File: src/rtl/arbiter_pkg.sv
// Shared definitions for the round-robin arbiter slice: FSM states and
// the default data width.
package arbiter_pkg;

  localparam int DEFAULT_WIDTH = 32;

  typedef enum logic [1:0] {
    IDLE   = 2'd0,
    LOCK_1 = 2'd1,
    LOCK_2 = 2'd2
  } arb_state_e;

endpackage

File: src/rtl/mux_2x1.sv
// Plain combinational 2:1 data multiplexer; SELECT=0 picks input 1.
module mux_2x1 #(
  parameter int WIDTH = 32
) (
  input  logic             SELECT,
  input  logic [WIDTH-1:0] DATA_IN_1,
  input  logic [WIDTH-1:0] DATA_IN_2,
  output logic [WIDTH-1:0] DATA_OUT
);

  // Pure data steering, no gating on the data values themselves.
  always_comb begin
    DATA_OUT = SELECT ? DATA_IN_2 : DATA_IN_1;
  end

endmodule

File: src/rtl/rr_arbiter_2x1.sv
// Two-requester round-robin packet arbiter with a registered output stage.
// A grant is locked to one requester from its first non-LAST beat until its
// LAST beat is accepted; the priority pointer flips after every LAST beat.
module rr_arbiter_2x1
  import arbiter_pkg::*;
#(
  parameter int WIDTH = DEFAULT_WIDTH
) (
  input  logic             CLK,
  input  logic             RST_N,
  input  logic             REQ_VALID_1,
  input  logic             REQ_VALID_2,
  input  logic [WIDTH-1:0] DATA_IN_1,
  input  logic [WIDTH-1:0] DATA_IN_2,
  input  logic             REQ_LAST_1,
  input  logic             REQ_LAST_2,
  output logic             READY_1,
  output logic             READY_2,
  output logic             SELECT,
  output logic             OUT_VALID,
  input  logic             OUT_READY,
  output logic [WIDTH-1:0] DATA_OUT,
  output logic             OUT_LAST,
  output logic             OUT_SRC
);

  arb_state_e       state_q;
  arb_state_e       state_d;
  logic             prio_q;
  logic             select_q;
  logic             grant_sel;
  logic             grant_any;
  logic             can_accept;
  logic             accept;
  logic             last_sel;
  logic [WIDTH-1:0] mux_data;

  mux_2x1 #(
    .WIDTH(WIDTH)
  ) u_mux (
    .SELECT   (SELECT),
    .DATA_IN_1(DATA_IN_1),
    .DATA_IN_2(DATA_IN_2),
    .DATA_OUT (mux_data)
  );

  // Grant decision, handshake and next-state logic; SELECT and READY are
  // forced low while reset is held so nothing is offered during reset.
  always_comb begin
    grant_sel = select_q;
    grant_any = 1'b0;
    state_d   = state_q;
    case (state_q)
      IDLE: begin
        if (REQ_VALID_1 && REQ_VALID_2) begin
          grant_sel = prio_q;
          grant_any = 1'b1;
        end else if (REQ_VALID_1) begin
          grant_sel = 1'b0;
          grant_any = 1'b1;
        end else if (REQ_VALID_2) begin
          grant_sel = 1'b1;
          grant_any = 1'b1;
        end
      end
      LOCK_1: begin
        grant_sel = 1'b0;
        grant_any = 1'b1;
      end
      LOCK_2: begin
        grant_sel = 1'b1;
        grant_any = 1'b1;
      end
      default: begin
        grant_sel = select_q;
        grant_any = 1'b0;
      end
    endcase

    can_accept = !OUT_VALID || OUT_READY;
    SELECT     = RST_N && grant_sel;
    READY_1    = RST_N && grant_any && !grant_sel && can_accept;
    READY_2    = RST_N && grant_any && grant_sel && can_accept;
    accept     = (READY_1 && REQ_VALID_1) || (READY_2 && REQ_VALID_2);
    last_sel   = grant_sel ? REQ_LAST_2 : REQ_LAST_1;

    case (state_q)
      IDLE: begin
        if (accept && !last_sel) begin
          state_d = grant_sel ? LOCK_2 : LOCK_1;
        end
      end
      LOCK_1, LOCK_2: begin
        if (accept && last_sel) begin
          state_d = IDLE;
        end
      end
      default: state_d = IDLE;
    endcase
  end

  // FSM state, priority pointer and remembered grant for idle cycles.
  always_ff @(posedge CLK or negedge RST_N) begin
    if (!RST_N) begin
      state_q  <= IDLE;
      prio_q   <= 1'b0;
      select_q <= 1'b0;
    end else begin
      state_q  <= state_d;
      select_q <= grant_sel;
      if (accept && last_sel) begin
        prio_q <= ~grant_sel;
      end
    end
  end

  // Output register: load on accept, drain on consume, hold under backpressure.
  always_ff @(posedge CLK or negedge RST_N) begin
    if (!RST_N) begin
      OUT_VALID <= 1'b0;
      DATA_OUT  <= '0;
      OUT_LAST  <= 1'b0;
      OUT_SRC   <= 1'b0;
    end else if (accept) begin
      OUT_VALID <= 1'b1;
      DATA_OUT  <= mux_data;
      OUT_LAST  <= last_sel;
      OUT_SRC   <= grant_sel;
    end else if (OUT_READY) begin
      OUT_VALID <= 1'b0;
    end
  end

endmodule

File: config.mk
export PLATFORM = ihp-sg13g2
export DESIGN_NAME = rr_arbiter_2x1
export DESIGN_NICKNAME = d
export VERILOG_FILES = /design/src/rtl/arbiter_pkg.sv /design/src/rtl/mux_2x1.sv /design/src/rtl/rr_arbiter_2x1.sv
export SDC_FILE = /design/constraint.sdc
export NUM_CORES = 1
export LEC_CHECK = 0
export ABC_AREA = 1
export BUFFER_PORTS_ARGS = -buffer_cell sg13g2_buf_4
export CAP_MARGIN = 30
export CORE_UTILIZATION = 48
export DETAILED_ROUTE_END_ITERATION = 6
export PLACE_DENSITY = 0.82
export SLEW_MARGIN = 40
export SYNTH_ARGS = -nofsm -noshare
export SYNTH_HDL_FRONTEND = slang
export SYNTH_SLANG_ARGS = --single-unit
File: constraint.sdc
create_clock -name CLK -period 1.25 [get_ports CLK]
set_input_delay 0.0625 -clock CLK [delete_from_list [all_inputs] [get_ports CLK]]
set_output_delay 0.0625 -clock CLK [all_outputs]
set_load 0.005 [all_outputs]
File: ihp-sg13g2_excerpts/config.mk
# Excerpt of ihp-sg13g2/config.mk
# The design's config.mk overrides what is set with ?=.
export DONT_USE_CELLS += \
sg13g2_lgcp_1 \
sg13g2_sighold \
sg13g2_slgcp_1 \
sg13g2_dfrbp_2
export CORE_MARGIN ?= 17.5
export PLACE_DENSITY ?= 0.65
export MIN_ROUTING_LAYER    ?= Metal2
export MAX_ROUTING_LAYER    ?= Metal5
File: ihp-sg13g2_excerpts/tech.lef
# Excerpt of ihp-sg13g2/lef/sg13g2_tech.lef
LAYER Metal2
  TYPE ROUTING ;
  DIRECTION VERTICAL ;
  PITCH 0.48 ;
  WIDTH 0.20 ;
END Metal2
LAYER Metal3
  TYPE ROUTING ;
  DIRECTION HORIZONTAL ;
  PITCH 0.42 ;
  WIDTH 0.20 ;
END Metal3
LAYER Metal4
  TYPE ROUTING ;
  DIRECTION VERTICAL ;
  PITCH 0.48 ;
  WIDTH 0.20 ;
END Metal4
LAYER Metal5
  TYPE ROUTING ;
  DIRECTION HORIZONTAL ;
  PITCH 0.42 ;
  WIDTH 0.20 ;
END Metal5
# Excerpt of ihp-sg13g2/lef/sg13g2_stdcell.lef
SITE CoreSite
  CLASS CORE ;
  SIZE 0.48 BY 3.78 ;
END CoreSite
File: ihp-sg13g2_excerpts/setRC.tcl
# Excerpt of ihp-sg13g2/setRC.tcl
# kohm/um and pF/um, for estimates until the routed wires are extracted.
set_layer_rc -layer Metal2 -resistance 2.53519E-03 -capacitance 1.69121E-04
set_layer_rc -layer Metal3 -resistance 1.54329E-03 -capacitance 1.82832E-04
set_layer_rc -layer Metal4 -resistance 6.31424E-04 -capacitance 1.66454E-04
set_layer_rc -layer Metal5 -resistance 6.84051E-04 -capacitance 8.57431E-05
set_wire_rc -signal -resistance 2.07259E-03 -capacitance 1.73072E-04
set_wire_rc -clock -resistance 2.48603E-03 -capacitance 1.44812E-04
File: ihp-sg13g2_excerpts/cells.lib
/* Excerpt of the cell library that the flow read, with its values unchanged. It holds, for a
   selection of cell families, the type with the most total area after synthesis. Some cells of the
   worst setup path after layout are included. Some of that path's arcs have their delay table, in
   full. Further tables are examples, with their first few index points only. Other cells,
   attributes and tables are omitted. */
/* ihp-sg13g2/lib/sg13g2_stdcell_typ_1p20V_25C.lib */
library (sg13g2_stdcell_typ_1p20V_25C) {
  delay_model : table_lookup;
  capacitive_load_unit (1,pf);
  leakage_power_unit : "1pW";
  time_unit : "1ns";
  voltage_unit : "1V";
  nom_temperature : 25;
  nom_voltage : 1.2;
  operating_conditions (sg13g2_stdcell_typ_1p20V_25C) {
    process : 1;
    temperature : 25;
    voltage : 1.2;
  }
  lu_table_template (TIMING_DELAY_7x7ds1) {
    variable_1 : input_net_transition;
    variable_2 : total_output_net_capacitance;
  }
  power_lut_template (passive_POWER_7x1ds1) {
    variable_1 : input_transition_time;
  }
  cell (sg13g2_buf_1) {
    area : 7.2576;
    pin (X) {
      direction : "output";
      function : "A";
      max_capacitance : 0.3;
      timing () {
        related_pin : "A";
        timing_sense : positive_unate;
        timing_type : combinational;
        cell_fall (TIMING_DELAY_7x7ds1) {
          index_1 ("0.0186, 0.0966, 0.174, 0.3294, 0.6408, 1.263, 2.5074");
          index_2 ("0.001, 0.0234, 0.039, 0.0648, 0.108, 0.18, 0.3");
          values ( \
            "0.0526983, 0.107891, 0.142774, 0.200168, 0.296146, 0.455843, 0.722237", \
            "0.0854813, 0.142136, 0.177085, 0.234525, 0.330515, 0.491617, 0.756459", \
            "0.105421, 0.163464, 0.198522, 0.256115, 0.352066, 0.511884, 0.778005", \
            "0.132725, 0.194589, 0.229552, 0.287209, 0.383192, 0.54323, 0.809102", \
            "0.16867, 0.237272, 0.27227, 0.32979, 0.425438, 0.585066, 0.851331", \
            "0.212305, 0.292907, 0.329177, 0.387075, 0.482603, 0.641712, 0.908017", \
            "0.262584, 0.362418, 0.402889, 0.463657, 0.559591, 0.719389, 0.985341" \
          );
        }
      }
    }
    pin (A) {
      direction : "input";
      capacitance : 0.00226339;
    }
  }
  cell (sg13g2_dfrbpq_1) {
    area : 48.9888;
    cell_leakage_power : 510.516;
    pin (Q) {
      direction : "output";
      function : "IQ";
      max_capacitance : 0.3;
    }
    pin (CLK) {
      direction : "input";
      capacitance : 0.00276968;
      internal_power () {
        rise_power (passive_POWER_7x1ds1) {
          index_1 ("0.0186, 0.0966, 0.174");
          values ( \
            "0.0110468, 0.0106605, 0.0106869" \
          );
        }
      }
    }
    pin (D) {
      direction : "input";
      capacitance : 0.00141962;
    }
    pin (RESET_B) {
      direction : "input";
      capacitance : 0.00508666;
    }
    ff (IQ,IQN) {
      clear : "RESET_B'";
      clocked_on : "CLK";
      next_state : "D";
    }
  }
  cell (sg13g2_dfrbpq_2) {
    area : 50.8032;
    pin (Q) {
      direction : "output";
      function : "IQ";
      max_capacitance : 0.6;
      timing () {
        related_pin : "CLK";
        timing_sense : non_unate;
        timing_type : rising_edge;
        cell_rise (TIMING_DELAY_7x7ds1) {
          index_1 ("0.0186, 0.0966, 0.174, 0.3294, 0.6408, 1.263, 2.5074");
          index_2 ("0.001, 0.0468, 0.078, 0.1296, 0.216, 0.36, 0.6");
          values ( \
            "0.167479, 0.239245, 0.282804, 0.354412, 0.474129, 0.673521, 1.006", \
            "0.205028, 0.276785, 0.320311, 0.392013, 0.511729, 0.711206, 1.04357", \
            "0.230715, 0.302456, 0.345941, 0.417511, 0.537241, 0.736556, 1.0695", \
            "0.269105, 0.340814, 0.384362, 0.455974, 0.575667, 0.774967, 1.10725", \
            "0.3243, 0.396061, 0.439583, 0.511148, 0.630938, 0.830225, 1.16242", \
            "0.400433, 0.47233, 0.515871, 0.587529, 0.707205, 0.906748, 1.23883", \
            "0.502744, 0.575123, 0.618683, 0.690349, 0.810033, 1.00941, 1.34157" \
          );
        }
      }
    }
    pin (CLK) {
      direction : "input";
      capacitance : 0.00277906;
    }
    pin (D) {
      direction : "input";
      capacitance : 0.00142328;
    }
    pin (RESET_B) {
      direction : "input";
      capacitance : 0.00513072;
    }
    ff (IQ,IQN) {
      clear : "RESET_B'";
      clocked_on : "CLK";
      next_state : "D";
    }
  }
  cell (sg13g2_nand2b_1) {
    area : 9.072;
    cell_leakage_power : 128.618;
    pin (Y) {
      direction : "output";
      function : "!(!A_N*B)";
      max_capacitance : 0.3;
    }
    pin (A_N) {
      direction : "input";
      capacitance : 0.00224218;
    }
    pin (B) {
      direction : "input";
      capacitance : 0.00302537;
    }
  }
  cell (sg13g2_nand3_1) {
    area : 9.072;
    pin (Y) {
      direction : "output";
      function : "!(A*B*C)";
      max_capacitance : 0.3;
      timing () {
        related_pin : "B";
        timing_sense : negative_unate;
        timing_type : combinational;
        cell_fall (TIMING_DELAY_7x7ds1) {
          index_1 ("0.0186, 0.0966, 0.174, 0.3294, 0.6408, 1.263, 2.5074");
          index_2 ("0.001, 0.0234, 0.039, 0.0648, 0.108, 0.18, 0.3");
          values ( \
            "0.0533148, 0.188643, 0.281644, 0.435409, 0.692412, 1.12095, 1.83511", \
            "0.0793009, 0.223065, 0.316535, 0.470481, 0.727995, 1.15692, 1.87092", \
            "0.0964369, 0.254611, 0.349713, 0.504202, 0.761771, 1.19054, 1.9057", \
            "0.119542, 0.308527, 0.411013, 0.569884, 0.82877, 1.25777, 1.97299", \
            "0.151558, 0.395689, 0.514605, 0.689952, 0.960926, 1.39386, 2.10871", \
            "0.19783, 0.52577, 0.675432, 0.886294, 1.19177, 1.65365, 2.38264", \
            "0.268195, 0.709684, 0.911292, 1.18024, 1.55747, 2.09096, 2.88425" \
          );
        }
      }
    }
    pin (A) {
      direction : "input";
      capacitance : 0.00287977;
    }
    pin (B) {
      direction : "input";
      capacitance : 0.00300949;
    }
    pin (C) {
      direction : "input";
      capacitance : 0.00297917;
    }
  }
  cell (sg13g2_o21ai_1) {
    area : 9.072;
    cell_leakage_power : 126.64;
    pin (Y) {
      direction : "output";
      function : "!((A1+A2)*B1)";
      max_capacitance : 0.3;
    }
    pin (A1) {
      direction : "input";
      capacitance : 0.00337155;
    }
    pin (A2) {
      direction : "input";
      capacitance : 0.0033406;
    }
    pin (B1) {
      direction : "input";
      capacitance : 0.00320963;
    }
  }
}
## Use of the excerpt's cells after synthesis

Instances and area:

| cell | number | total area (um^2) |
|---|---|---|
| dfrbpq_1 | 39 | 1910.6 |
| o21ai_1 | 36 | 326.6 |
| nand2b_1 | 34 | 308.4 |
| nand3_1 | 11 | 99.8 |
| buf_1 | 1 | 7.3 |
| types not in the excerpt (11) | 115 | 992.5 |
| total | 236 | 3645.1 |

## Slew, load and delay along the final worst setup path

Loads are pin plus wire capacitance. Wire resistance can move a delay away from a plain table lookup.

| start of the path | value |
|---|---|
| kind | reg2reg |
| clock arrival at the launching flip-flop | 0.2289 ns |

Arc by arc:

| cell | timing arc | transitions | wire delay to the input (ns) | slew at the input (ns) | fanout | output load (pF) | cell delay (ns) | output arrival (ns) |
|---|---|---|---|---|---|---|---|---|
| dfrbpq_2 | CLK->Q | rise->rise | 0.0000 | 0.0482 | 5 | 0.0274 | 0.2229 | 0.4519 |
| buf_1 | A->X | rise->rise | 0.0001 | 0.0668 | 1 | 0.0074 | 0.0890 | 0.5410 |
| o21ai_1 | B1->Y | rise->fall | 0.0001 | 0.0402 | 3 | 0.0110 | 0.0810 | 0.6220 |
| buf_1 | A->X | fall->fall | 0.0001 | 0.0830 | 1 | 0.0071 | 0.0950 | 0.7172 |
| nand2_2 | A->Y | fall->rise | 0.0001 | 0.0327 | 5 | 0.0254 | 0.0612 | 0.7785 |
| nand3_1 | B->Y | rise->fall | 0.0002 | 0.0707 | 2 | 0.0092 | 0.1220 | 0.9007 |
| nand2_2 | B->Y | fall->rise | 0.0001 | 0.0994 | 5 | 0.0417 | 0.1246 | 1.0254 |
| nand3_1 | B->Y | rise->fall | 0.0005 | 0.1078 | 2 | 0.0077 | 0.1251 | 1.1510 |
| buf_2 | A->X | fall->fall | 0.0001 | 0.0916 | 2 | 0.0096 | 0.1068 | 1.2578 |
| nand2_2 | B->Y | fall->rise | 0.0000 | 0.0295 | 1 | 0.0099 | 0.0413 | 1.2992 |
| nand2_2 | A->Y | rise->fall | 0.0001 | 0.0415 | 1 | 0.0098 | 0.0544 | 1.3536 |
| nand2_2 | A->Y | fall->rise | 0.0001 | 0.0474 | 1 | 0.0031 | 0.0307 | 1.3845 |

| end of the path | value |
|---|---|
| arrival time | 1.3845 ns |
| required time | 1.3666 ns |
| setup slack | -0.0179 ns |

==> impl_metrics.yaml <==
grt:
  grt_pass1_wl_mm: 13.4
  grt_pass1_vias: 2129
  grt_max_degree: 9
  antenna_found_initial: 0
  grt.total_usage_pct: 8.23
  overflow: 0
timing:
  finalSetupTns_ns: -0.0680
  hold_violations: 0
  max-slew-margin-rel_pct: 91.1
  drv_slew: 0
  rsz0062_at_grt: "true"
  fin_worst_skew_ns: 0.00984
  layout_min_cycle_time_ns: 1.27
  holdWs_ns: 0.0599
  drv_fanout: 0
  final.period_utilization_pct: 101
  finalSetupViolCount: 12
  clock.fmax_mhz: 789
  tightest_slew_ns: 0.223
  finalWorstSetupSlack_ns: -0.0179
route:
  wirelength_mm: 9.34
  vias: 2042
  viasPerCell: 5.21
  wire_per_inst_um: 23.8
  firstDrtPassIters: 4
  drc: 0
  postRouteAntennaNets: 0
  drtIter0Drc: 102
worst_setup_path:
  path_class: "flop to flop"
  path_max_fanout: 5
  crit_path_start_kind: "flop"
  regToRegSetupSlack_ns: -0.02
  worstPathRequired_ns: 1.37
  end_kind: "flop"
  worstPathArrival_ns: 1.38
outcome:
  outcome: "complete, but fails checks"
  violations: "negative setup slack"
final_layout:
  drive_gt1_share_pct: 46.4
  multiInputGateArea_um2: 1600
  layout_common_cells: "buf_4 (122), dfrbpq_1 (37), o21ai_1 (36)"
  layout_commonest_cell: "buf_4"
  fillers: 293
  fin_cells: 392
  diodes: 0
  area_growth_pct: 60.0
  final_nets: 464
  seqCellArea_um2: 1910
place:
  numPortBuffers: 108
  place_congestion: 0.540
  post-place-ws_ns: -0.0498
  dp_cells: 368
  dp_hpwl_mm: 7.36
clock_tree:
  cts.path.max_buffers: 2
  cts-root-buf: "buf_4"
  path_clk_slew_ns: 0.05
  h-tree-depth: 3
  cts_tree: "done"
  clock_latency_ns: 0.23
  holdBufCountCts: 0
  cts.sinks: 39
  numCtsBuffers: 9
floorplan:
  rows: 22
  dieArea_um2: 14900
  ios: 109
  dieHeight_um: 122
  coreArea_um2: 7220
  nWellTaps: 0
  start_util_pct: 50.5
  die_w_um: 122
power_and_ir_drop:
  total_power_w: 0.00555
  power_density_nw_per_um2: 952
  ir_drop_mv: 6.01
  p_leak_nw: 144
hold_path:
  min_path_type: "input port to flop"
synth:
  synth.yosys.seq_area_share_pct: 52.4
  ys_seq_elements: 39
  yosysTopAreaCell: "dfrbpq_1"
  syn_nets: 307
  synth.avg_cell_area_um2: 15.4
  netlist_area_um2: 3650
  synthTopCellsByArea: "dfrbpq_1 (52%), o21ai_1 (9.0%), nand2b_1 (8.5%)"
  synth_top_cell_area_share_pct: 52.4
  synth_cell_types: 16
  yosys_warnings: 1
  synthCells: 236
job:
  drv_cap: 0
## state kept, by name, indices dropped and copies added (netlist names)
signal and count:
prio_q 1, OUT_VALID 1, DATA_OUT 32, OUT_LAST 1, state_q 2, select_q 1
OUT_SRC 1
## where the power goes
group          switching [W]  internal, W
Combinational       0.000990      0.00131
Clock               0.000276     0.000266
Sequential          0.000247      0.00246
Total                0.00151      0.00404
## final cells by class
| type | instances | share of cell area [%] |
|---|---|---|
| inverter | 10 | 1.06 |
| sequential | 39 | 32.8 |
| clock buffer | 9 | 2.24 |
| multi-input combinational | 173 | 27.5 |
| clock inverter | 1 | 0.0933 |
| timing repair buffer | 160 | 36.3 |
## through the flow
step                      util, %  area [µm²]
final                        80.7        5830
after global routing         80.7        5830
after detailed placement     74.2        5360
after floorplan                 -        3650
after global placement       74.2        5360
after CTS                    76.6        5530
## critical path: stages, from the launching register on
cell and delay, ns:
dfrbpq_2 0.22, buf_1 0.09, o21ai_1 0.08, buf_1 0.10, nand2_2 0.06, nand3_1 0.12
nand2_2 0.12, nand3_1 0.13, buf_2 0.11, nand2_2 0.04, nand2_2 0.05, nand2_2 0.03
## synthesized netlist by cell type (all sizes together)
library cell and count:
nand3 11, a21oi 32, dfrbpq 39, nor2 39
nand4 1, buf 14, o21ai 36, inv 10
nor2b 2, nand2b 34, nand2 18
## worst paths after layout
| kind | startpoint | endpoint | cells after the start |
|---|---|---|---|
| hold reg to reg | prio_q | prio_q | 2 |
| min in group asynchronous | RST_N | DATA_OUT[19] | 2 |
| setup / recovery | state_q[1] | state_q[1] | 11 |
| max in group asynchronous | RST_N | DATA_OUT[3] | 4 |
| setup reg to reg | state_q[1] | state_q[1] | 11 |
| hold / removal | DATA_IN_2[24] | DATA_OUT[24] | 3 |
## routing by layer
metal   wire, µm  part of all wire [%]  up-vias  track usage, %
Metal2      5180                    55      895            20.2
Metal4       128                   1.4        0               0
Metal3      4030                    43       24            13.5
Metal1         -                     -     1123               -
Metal5         0                     0        -               0
## what timing repair did
action / in CTS / in global routing
endpoints found under the setup margin: 21 / 38
setup buffers: 2 / 12
resized for setup: 10 / 53
cloned: 0 / 0
pin swaps: 2 / 8
## kinds of logic after synthesis
kind of cell | count (synthesis) | synth area share (%)
buffers and inverters | 24 | 7.02
DFF | 39 | 52.4
and+or+nand+nor | 105 | 23.6
AOI/OAI and AO/OA | 68 | 16.9
Note: power is estimated with default switching activity, not from simulation.
